### config.mk
export PLATFORM = ihp-sg13g2
export DESIGN_NAME = mem_port_arbiter_flat
export DESIGN_NICKNAME = d
export VERILOG_FILES = /design/src/rtl/mem_port_arbiter_if.sv /design/src/rtl/mem_port_arbiter.sv /design/src/flat_wrapper.sv
export SDC_FILE = /design/constraint.sdc
export NUM_CORES = 1
export LEC_CHECK = 0
export ABC_CLOCK_PERIOD_IN_PS = 1750
export BUFFER_PORTS_ARGS = -buffer_cell sg13g2_buf_1
export CELL_PAD_IN_SITES_DETAIL_PLACEMENT = 0
export CELL_PAD_IN_SITES_GLOBAL_PLACEMENT = 1
export CORE_MARGIN = 20
export CORE_UTILIZATION = 36
export CTS_CLUSTER_SIZE = 4
export DETAILED_ROUTE_END_ITERATION = 10
export PLACE_DENSITY = 0.83
export RECOVER_POWER = 25
export SLEW_MARGIN = 20
export SYNTH_ARGS = -nofsm -noshare
export SYNTH_HDL_FRONTEND = slang
export SYNTH_SLANG_ARGS = --single-unit
### constraint.sdc
create_clock -name clk -period 1.75 [get_ports clk]
set_input_delay 0.35 -clock clk [delete_from_list [all_inputs] [get_ports clk]]
set_output_delay 0.35 -clock clk [all_outputs]
set_load 0.005 [all_outputs]
### src/rtl/mem_port_arbiter_if.sv
// Handshake and memory-bus bundle for mem_port_arbiter.
// The slave modport is the arbiter's view; the master modport is the requester/memory side.
interface mem_port_arbiter_if #(
   parameter int unsigned ADDR_W = 13,
   parameter int unsigned DATA_W = 16
) ();
   logic              if_req;
   logic [ADDR_W-1:0] if_addr;
   logic [DATA_W-1:0] if_rdata;
   logic              if_ack;
   logic              dm_req;
   logic              dm_we;
   logic [ADDR_W-1:0] dm_addr;
   logic [DATA_W-1:0] dm_wdata;
   logic [DATA_W-1:0] dm_rdata;
   logic              dm_ack;
   logic [ADDR_W-1:0] mem_address;
   logic              mem_read_en;
   logic              mem_write_en;
   logic [DATA_W-1:0] mem_data_in;
   logic [DATA_W-1:0] mem_data_out;
   logic              busy;

   modport slave (
      input  if_req, if_addr, dm_req, dm_we, dm_addr, dm_wdata, mem_data_out,
      output if_rdata, if_ack, dm_rdata, dm_ack,
             mem_address, mem_read_en, mem_write_en, mem_data_in, busy
   );

   modport master (
      output if_req, if_addr, dm_req, dm_we, dm_addr, dm_wdata, mem_data_out,
      input  if_rdata, if_ack, dm_rdata, dm_ack,
             mem_address, mem_read_en, mem_write_en, mem_data_in, busy
   );
endinterface

### src/rtl/mem_port_arbiter.sv
// Single-port memory arbiter between instruction fetch and data access (IDLE->ACCESS->RESP).
// Define MEM_ARB_RR_EN for round-robin arbitration; otherwise fixed DM priority with IF starvation guard.
module mem_port_arbiter #(
   parameter int unsigned ADDR_W       = 13,
   parameter int unsigned DATA_W       = 16,
   parameter int unsigned STARVE_LIMIT = 3
) (
   input  logic              clk,
   input  logic              rst,
   mem_port_arbiter_if.slave bus
);

   typedef enum logic [1:0] {S_IDLE, S_ACCESS, S_RESP} state_t;

   state_t            state_q, state_d;
   logic              sel_dm_q, sel_dm_d;
   logic              we_q, we_d;
   logic [ADDR_W-1:0] addr_q, addr_d;
   logic [DATA_W-1:0] wdata_q, wdata_d;
   logic [DATA_W-1:0] if_rdata_q, if_rdata_d;
   logic [DATA_W-1:0] dm_rdata_q, dm_rdata_d;
   logic              grant_dm;

`ifdef MEM_ARB_RR_EN
   logic rr_last_dm_q, rr_last_dm_d;
`else
   localparam int unsigned SW = (STARVE_LIMIT > 0) ? $clog2(STARVE_LIMIT + 1) : 1;
   localparam logic [SW-1:0] LIM = SW'(STARVE_LIMIT);
   logic [SW-1:0] starve_q, starve_d;
`endif

   // Winner when the IDLE edge sees at least one request.
   always_comb begin
      grant_dm = bus.dm_req;
      if (bus.dm_req && bus.if_req) begin
`ifdef MEM_ARB_RR_EN
         grant_dm = !rr_last_dm_q;
`else
         grant_dm = (starve_q != LIM);
`endif
      end
   end

   always_comb begin
      state_d    = state_q;
      sel_dm_d   = sel_dm_q;
      we_d       = we_q;
      addr_d     = addr_q;
      wdata_d    = wdata_q;
      if_rdata_d = if_rdata_q;
      dm_rdata_d = dm_rdata_q;
`ifdef MEM_ARB_RR_EN
      rr_last_dm_d = rr_last_dm_q;
`else
      starve_d     = starve_q;
`endif
      case (state_q)
         S_IDLE: begin
            if (bus.if_req || bus.dm_req) begin
               state_d  = S_ACCESS;
               sel_dm_d = grant_dm;
               we_d     = grant_dm && bus.dm_we;
               addr_d   = grant_dm ? bus.dm_addr : bus.if_addr;
               wdata_d  = bus.dm_wdata;
`ifdef MEM_ARB_RR_EN
               rr_last_dm_d = grant_dm;
`else
               if (!grant_dm || !bus.if_req) starve_d = '0;
               else if (starve_q != LIM)     starve_d = starve_q + 1'b1;
`endif
            end
         end
         S_ACCESS: begin
            state_d = S_RESP;
            if (!we_q) begin
               if (sel_dm_q) dm_rdata_d = bus.mem_data_out;
               else          if_rdata_d = bus.mem_data_out;
            end
         end
         S_RESP:  state_d = S_IDLE;
         default: state_d = S_IDLE;
      endcase
   end

   always_ff @(posedge clk or posedge rst) begin
      if (rst) begin
         state_q    <= S_IDLE;
         sel_dm_q   <= 1'b0;
         we_q       <= 1'b0;
         addr_q     <= '0;
         wdata_q    <= '0;
         if_rdata_q <= '0;
         dm_rdata_q <= '0;
`ifdef MEM_ARB_RR_EN
         rr_last_dm_q <= 1'b1;
`else
         starve_q     <= '0;
`endif
      end else begin
         state_q    <= state_d;
         sel_dm_q   <= sel_dm_d;
         we_q       <= we_d;
         addr_q     <= addr_d;
         wdata_q    <= wdata_d;
         if_rdata_q <= if_rdata_d;
         dm_rdata_q <= dm_rdata_d;
`ifdef MEM_ARB_RR_EN
         rr_last_dm_q <= rr_last_dm_d;
`else
         starve_q     <= starve_d;
`endif
      end
   end

   // Bus outputs decode straight from the state register so an async reset clears them at once.
   always_comb begin
      bus.mem_address  = '0;
      bus.mem_read_en  = 1'b0;
      bus.mem_write_en = 1'b0;
      bus.mem_data_in  = '0;
      if (state_q == S_ACCESS) begin
         bus.mem_address  = addr_q;
         bus.mem_read_en  = !we_q;
         bus.mem_write_en = we_q;
         if (we_q) bus.mem_data_in = wdata_q;
      end
      bus.if_ack   = (state_q == S_RESP) && !sel_dm_q;
      bus.dm_ack   = (state_q == S_RESP) && sel_dm_q;
      bus.busy     = (state_q != S_IDLE);
      bus.if_rdata = if_rdata_q;
      bus.dm_rdata = dm_rdata_q;
   end

endmodule

### src/flat_wrapper.sv
// flat-port wrapper written by rule: the top's interface ports become plain ports
module mem_port_arbiter_flat 
#(
   parameter int unsigned ADDR_W       = 13,
   parameter int unsigned DATA_W       = 16,
   parameter int unsigned STARVE_LIMIT = 3
)
  (clk, rst, bus_if_req, bus_if_addr, bus_dm_req, bus_dm_we, bus_dm_addr, bus_dm_wdata, bus_mem_data_out, bus_if_rdata, bus_if_ack, bus_dm_rdata, bus_dm_ack, bus_mem_address, bus_mem_read_en, bus_mem_write_en, bus_mem_data_in, bus_busy);
  mem_port_arbiter_if #(.ADDR_W(ADDR_W), .DATA_W(DATA_W)) bus_i ();
  input  logic clk;
  input  logic rst;
  input wire logic [$bits(bus_i.if_req)-1:0] bus_if_req;
  input wire logic [$bits(bus_i.if_addr)-1:0] bus_if_addr;
  input wire logic [$bits(bus_i.dm_req)-1:0] bus_dm_req;
  input wire logic [$bits(bus_i.dm_we)-1:0] bus_dm_we;
  input wire logic [$bits(bus_i.dm_addr)-1:0] bus_dm_addr;
  input wire logic [$bits(bus_i.dm_wdata)-1:0] bus_dm_wdata;
  input wire logic [$bits(bus_i.mem_data_out)-1:0] bus_mem_data_out;
  output wire logic [$bits(bus_i.if_rdata)-1:0] bus_if_rdata;
  output wire logic [$bits(bus_i.if_ack)-1:0] bus_if_ack;
  output wire logic [$bits(bus_i.dm_rdata)-1:0] bus_dm_rdata;
  output wire logic [$bits(bus_i.dm_ack)-1:0] bus_dm_ack;
  output wire logic [$bits(bus_i.mem_address)-1:0] bus_mem_address;
  output wire logic [$bits(bus_i.mem_read_en)-1:0] bus_mem_read_en;
  output wire logic [$bits(bus_i.mem_write_en)-1:0] bus_mem_write_en;
  output wire logic [$bits(bus_i.mem_data_in)-1:0] bus_mem_data_in;
  output wire logic [$bits(bus_i.busy)-1:0] bus_busy;
  assign bus_i.if_req = bus_if_req;
  assign bus_i.if_addr = bus_if_addr;
  assign bus_i.dm_req = bus_dm_req;
  assign bus_i.dm_we = bus_dm_we;
  assign bus_i.dm_addr = bus_dm_addr;
  assign bus_i.dm_wdata = bus_dm_wdata;
  assign bus_i.mem_data_out = bus_mem_data_out;
  assign bus_if_rdata = bus_i.if_rdata;
  assign bus_if_ack = bus_i.if_ack;
  assign bus_dm_rdata = bus_i.dm_rdata;
  assign bus_dm_ack = bus_i.dm_ack;
  assign bus_mem_address = bus_i.mem_address;
  assign bus_mem_read_en = bus_i.mem_read_en;
  assign bus_mem_write_en = bus_i.mem_write_en;
  assign bus_mem_data_in = bus_i.mem_data_in;
  assign bus_busy = bus_i.busy;
  mem_port_arbiter #(.ADDR_W(ADDR_W), .DATA_W(DATA_W), .STARVE_LIMIT(STARVE_LIMIT)) u_core (.clk(clk), .rst(rst), .bus(bus_i));
endmodule
==> results_dict.tcl, run 1 <==
set metrics [dict create \
    status "complete, but fails checks" \
    failed_checks "fanout limit" \
    syn-cell-area_mm2 0.00550 \
    grt_pass1_wl_um 18800 \
    crit_chain "nand2b_2 -> inv_1 -> and2_1 -> buf_1 -> and2_1 -> buf_1" \
    start_util_pct 38.1 \
    powerDensity_mw_per_mm2 877 \
    hpwlAfterDp_um 10400 \
    finalHoldViolations 0 \
    vias 2390 \
    final_cells 434 \
    gp_congestion 0.546 \
    route.metal4.wl_um 28 \
    leakagePower_uw 0.507 \
    syn2layout_area_growth_pct 26.6 \
    htree_levels 4 \
    routed_via_density 5.51 \
    die_h_um 164 \
    fin_skew_ns 0.00274 \
    drv_fanout 1 \
    worstPathMaxFanout 8 \
    nets 486 \
    clock_latency_ns 0.33 \
    p_sw_uw 1440 \
    diodes 0 \
    hold_class "primary input to flop" \
    swShare_pct 23.6 \
    io_buffers 128 \
    cts_sinks 67 \
    seq_power_share_pct 55.0 \
    rows 31 \
    path_class "flop to primary output" \
    antenna_left 0 \
    clockRootBuffer "buf_4" \
    numCtsBuffers 17 \
    avgRoutedWirePerCell_um 28.9 \
    fin_crit_ns 1.61 \
    slew_headroom_pct 88.0 \
    yosysWarnings 1 \
    pwr-share-comb_pct 26.0 \
    grt.overflow.total 0 \
    whs_ns 0.195 \
    grt_pass1_vias 2702 \
    fin_crit_sh_pct 92.2 \
    drt-metal2-wl_um 6260 \
    clkPwrFrac_pct 19.0 \
    design.core.area_mm2 0.0145 \
    rsz0062_at_grt "no" \
    antenna_found_initial 0 \
    drv_cap 0 \
    clk_pin_slew_ns 0.03 \
    ir_worst_vdd_uv 8840 \
    synth_fp_nets 322 \
    endpoint_kind "primary output" \
    synth-seq-cells 67 \
    rrSetupSlack_ns 0.43 \
    drt-pass1-iter-count 4 \
    clockBufferDepth 2 \
    pin_count 129 \
    postCtsSetupBuffers 0 \
    wl_um 12600 \
    track_usage_pct 6.38 \
    setup_viol 0 \
    dp_cells 404 \
    first_iter_violations 70 \
    critical_path.slowest_cell "dfrbpq_1" \
    required_ns 1.40 \
    crit_buf_inv 3 \
    arrival_ns 1.26 \
    wl_metal3_um 6260 \
    drive_above_1_share_pct 5.07 \
    grt_max_degree 17 \
    critPathMaxStageDelay_ns 0.19 \
    crit_family "simple AND/OR/NAND/NOR gates" \
    ys_seq_area_share_pct 59.7 \
    n_tap_cell 0 \
    dieWidth_um 164 \
    fmax_ghz 0.620 \
    worst_pin_slew_ns 0.302 \
    cts_tree "done" \
    die_area_mm2 0.0268 \
    remaining_drc_errors 0 \
    critPathLaunchType "flop" \
    syn_inst 259 \
    p_int_uw 4660 \
    slew_violations 0 \
    setup-tns-final_ns 0 \
    syn_area_per_cell_um2 21.2 \
    synth_cell_types 22 \
]
-- final timing paths --
kind | startpoint | endpoint | cells after the start
max | u_core.state_q[1]$_DFFE_PP0P_ | bus_mem_data_in[8] | 6
min | bus_if_addr[10] | u_core.addr_q[10]$_DFFE_PP0P_ | 3
max reg2reg | u_core.state_q[1]$_DFFE_PP0P_ | u_core.bus.if_rdata[6]$_DFFE_PP0P_ | 5
min reg2reg | u_core.addr_q[1]$_DFFE_PP0P_ | u_core.addr_q[1]$_DFFE_PP0P_ | 2
max in group asynchronous | rst | u_core.bus.dm_rdata[9]$_DFFE_PP0P_ | 4
min in group asynchronous | rst | u_core.bus.if_rdata[7]$_DFFE_PP0P_ | 2
-- what timing repair did --
| item | in CTS | in global routing |
|---|---|---|
| resized for setup | 0 | 1 |
| setup endpoints to repair | 0 | 12 |
| hold buffers | 0 | 0 |
-- Yosys cell counts (all sizes together) --
library cell  count  area share (%)
a21oi             1            0.16
buf              17             3.4
nand2             1            0.13
nor2b             2            0.33
o21ai            18             3.0
nand2b            2            0.33
nor3              5             1.1
and2             30             4.9
dfrbpq           67              60
a21o              1            0.23
mux2             48              16
nand3             2            0.33
and3              1            0.23
a221oi           13             3.4
inv              22             2.3
a22oi            13             2.6
nor2             16             2.1
-- cell usage in the layout, fill, tap and decap left out, drive strengths merged --
master  Yosys  layout
a21o        1       1
a21oi       1       1
a221oi     13      13
a22oi      13      13
and2       30      30
and3        1       1
buf        17     179
dfrbpq     67      67
inv        22      35
mux2       48      48
nand2       1       1
nand2b      2       2
nand3       2       2
nor2       16      16
nor2b       2       2
nor3        5       5
o21ai      18      18
-- stage by stage --
stage                     cell area, um2  setup WS (ns)  power [uW]  util [%]
after global placement              6500          0.388        4940      44.9
after floorplan                     5500         0.0212        4360         -
final                               6960          0.137        6100      48.2
after CTS                           6960         0.0435        6170      48.1
after global routing                6960        0.00404        6420      48.2
after detailed placement            6500          0.356        4990      44.9
-- kinds of logic after synthesis --
family | synth area share [%]
muxes | 15.8
and+or+nand+nor | 9.50
DFF | 59.7
AOI/OAI and AO/OA | 9.36
buffers and inverters | 5.64
-- worst min-delay path: cells and delay by family --
kind	cells	cell delay, ns
buf+inv	1	0.05
compound gates	2	0.09
-- state kept, by name, indices dropped and copies added, names as in the netlist --
name / cells
u_core.bus.dm_rdata: 16
u_core.bus.if_rdata: 16
u_core.wdata_q: 16
u_core.addr_q: 13
u_core.starve_q: 2
u_core.state_q: 2
u_core.sel_dm_q: 1
u_core.we_q: 1
-- layout make-up --
type | count | area [um2]
multi-input combinational | 153 | 1910
inverter | 22 | 125
sequential | 67 | 3280
fill | 846 | 7490
clock inverter | 13 | 70.8
clock buffer | 17 | 392
timing repair buffer | 162 | 1180
-- routing by layer --
| metal | vias up | part of all wire (%) | global-route usage [%] |
|---|---|---|---|
| Metal1 | 1292 | - | - |
| Metal2 | 1084 | 50 | 14.5 |
| Metal4 | 2 | 0.22 | 0 |
| Metal3 | 12 | 50 | 11.3 |
| Metal5 | - | 0.14 | 0 |
-- power groups by stage --
stage | clock, uW | sequential, uW | combinational (uW)
2_1_floorplan | 0 | 3330 | 1030
6_report | 1160 | 3360 | 1580
4_1_cts | 1190 | 3360 | 1620
3_3_place_gp | 0 | 3370 | 1570
5_1_grt | 1250 | 3410 | 1770
3_5_place_dp | 0 | 3380 | 1620
No activity file was read; power rests on OpenSTA's default activity.
==> run 2: changes to the inputs <==
--- a/config.mk
+++ b/config.mk
@@ -5,15 +5,15 @@
 export SDC_FILE = /design/constraint.sdc
 export NUM_CORES = 1
 export LEC_CHECK = 0
-export ABC_CLOCK_PERIOD_IN_PS = 1750
+export ABC_CLOCK_PERIOD_IN_PS = 1690
 export BUFFER_PORTS_ARGS = -buffer_cell sg13g2_buf_1
 export CELL_PAD_IN_SITES_DETAIL_PLACEMENT = 0
 export CELL_PAD_IN_SITES_GLOBAL_PLACEMENT = 1
 export CORE_MARGIN = 20
-export CORE_UTILIZATION = 36
+export CORE_UTILIZATION = 40
 export CTS_CLUSTER_SIZE = 4
 export DETAILED_ROUTE_END_ITERATION = 10
-export PLACE_DENSITY = 0.83
+export PLACE_DENSITY = 0.87
 export RECOVER_POWER = 25
 export SLEW_MARGIN = 20
 export SYNTH_ARGS = -nofsm -noshare
==> constraint.sdc (replaced) <==
create_clock -name clk -period 1.69 [get_ports clk]
set_input_delay 0.338 -clock clk [delete_from_list [all_inputs] [get_ports clk]]
set_output_delay 0.338 -clock clk [all_outputs]
set_load 0.005 [all_outputs]
==> run 2 against run 1 <==
The run still ends with fanout limit unresolved; global-route usage is 0.48 points higher; register-to-register slack hardly changed; non-clock buffer count is 1 higher; combinational power is 3% higher; clock skew is 0.0058 ns higher; count of clock-buffer cells in the layout stayed put; sequential share of layout area hardly changed; total power is 2.8% higher; cell count is 0.23% higher; final area hardly changed; utilization is 4.5 points higher; via count is 2.7% higher; highest routed layer unchanged.
==> results_dict.tcl, run 2 (synthesis gave the netlist of run 1 again) <==
set metrics [dict create \
    wl_metal3_um 5770 \
    io_buffers 128 \
    rrSetupSlack_ns 0.44 \
    n_tap_cell 0 \
    avgRoutedWirePerCell_um 28.0 \
    status "complete, but fails checks" \
    final_cell_mix "buf_1, dfrbpq_1, mux2_1, inv_1, and2_1" \
    numCtsBuffers 17 \
    diodes 0 \
    drive_above_1_share_pct 4.83 \
    wl_um 12200 \
    hold_class "primary input to flop" \
    drv_cap 0 \
    post_cts_resized 0 \
    clockRootBuffer "buf_4" \
    hp-start "bus_dm_we" \
    drt-metal2-wl_um 6140 \
    grt.overflow.total 0 \
    grt_max_degree 17 \
    area.sequential_mm2 0.00328 \
    die_h_um 157 \
    whs_ns 0.181 \
    fmax_ghz 0.646 \
    fin_skew_ns 0.00856 \
    grt_pass1_vias 2658 \
    slew_headroom_pct 89.3 \
    die_area_mm2 0.0247 \
    first_iter_violations 86 \
    postCtsSetupBuffers 0 \
    powerDensity_mw_per_mm2 901 \
    hold_end "u_core.we_q$_DFFE_PP0P_" \
    antenna_found_initial 0 \
    endpoint_kind "primary output" \
    arrival_ns 1.21 \
    cts_hold_buf 0 \
    fin_crit_ns 1.55 \
    r2r_start "u_core.state_q[0]$_DFFE_PP0P_" \
    clock_latency_ns 0.33 \
    required_ns 1.35 \
    grt_pass1_wl_um 18500 \
    dieWidth_um 157 \
    gp_congestion 0.551 \
    total_power_uw 6270 \
    nets 487 \
    setup-tns-final_ns 0 \
    drv_fanout 1 \
    remaining_drc_errors 0 \
    nFillCells 731 \
    mostFrequentLayoutCell "buf_1" \
    setup_viol 0 \
    vias 2455 \
    start_util_pct 41.6 \
    slew_violations 0 \
    drt-pass1-iter-count 4 \
    ir_worst_vdd_uv 9710 \
    rsz0062_at_grt "no" \
    finalHoldViolations 0 \
    htree_levels 4 \
    worst_pin_slew_ns 0.269 \
    r2r-end "u_core.wdata_q[14]$_DFFE_PP0P_" \
    fin_util_pct 52.6 \
    multi_input_area_mm2 0.00191 \
    hpwlAfterDp_um 9980 \
    rr_worst_depth 5 \
    min_path_cells 3 \
    leakagePower_uw 0.433 \
    worstPathMaxFanout 8 \
    clk_pin_slew_ns 0.03 \
    syn2layout_area_growth_pct 26.6 \
    route.metal4.wl_um 249 \
    pin_count 129 \
    rows 30 \
    antenna_left 0 \
    track_usage_pct 6.85 \
    cts_tree "done" \
    failed_checks "fanout limit" \
    critPathLaunchType "flop" \
    path_class "flop to primary output" \
    routed_via_density 5.64 \
    clockBufferDepth 2 \
    design.core.area_mm2 0.0132 \
    fin_crit_sh_pct 91.5 \
    cts_sinks 67 \
]
-- run 2: cell count changes in the layout (fill, tap and decap cells not counted), sizes merged --
| cell | delta |
|---|---|
| buf | +1 |
-- run 2: per-stage QoR --
step	instance area (um2)	std cells	setup slack [ns]
6_report	6960	435	0.143
3_3_place_gp	6500	405	0.320
3_5_place_dp	6500	405	0.273
2_1_floorplan	5500	259	0.564
5_1_grt	6960	435	0.0111
4_1_cts	6970	435	0.0954
-- run 2: routing by layer --
metal | vias to the layer above | share of wire (%) | track usage, %
Metal1 | 1296 | - | -
Metal2 | 1115 | 50 | 16.6
Metal3 | 40 | 47 | 11.2
Metal4 | 4 | 2.0 | 0.169
Metal5 | - | 0.099 | 0
-- run 2: worst max path at each step --
stage	startpoint	end	slack, ns
6_report	u_core.state_q[0]$_DFFE_PP0P_	bus_mem_address[5]	0.14
5_1_grt	u_core.state_q[0]$_DFFE_PP0P_	bus_mem_address[7]	0.01
4_1_cts	u_core.state_q[0]$_DFFE_PP0P_	bus_mem_data_in[11]	0.1
3_5_place_dp	bus_dm_req	u_core.wdata_q[11]$_DFFE_PP0P_	0.27
3_3_place_gp	bus_dm_req	u_core.wdata_q[11]$_DFFE_PP0P_	0.32
2_1_floorplan	rst	u_core.addr_q[0]$_DFFE_PP0P_	0.56
-- run 2: critical path: stages (launching register included) --
cell and delay (ns):
dfrbpq_1 0.21, nand2b_1 0.11, buf_1 0.20, buf_1 0.19, nor2_1 0.08, buf_1 0.10
-- run 2: cell type report --
class                   count  area share (%)
clock buffers              17            5.63
clock inverters            13            1.02
inverters                  22            1.80
multi-input cells         153            27.4
flip-flops and latches     67            47.1
repair buffers            163            17.0
-- run 2: report_power, final --
group          internal, uW  switching, uW
clock                   735            452
sequential             3230            232
combinational           857            762
total                  4820           1450
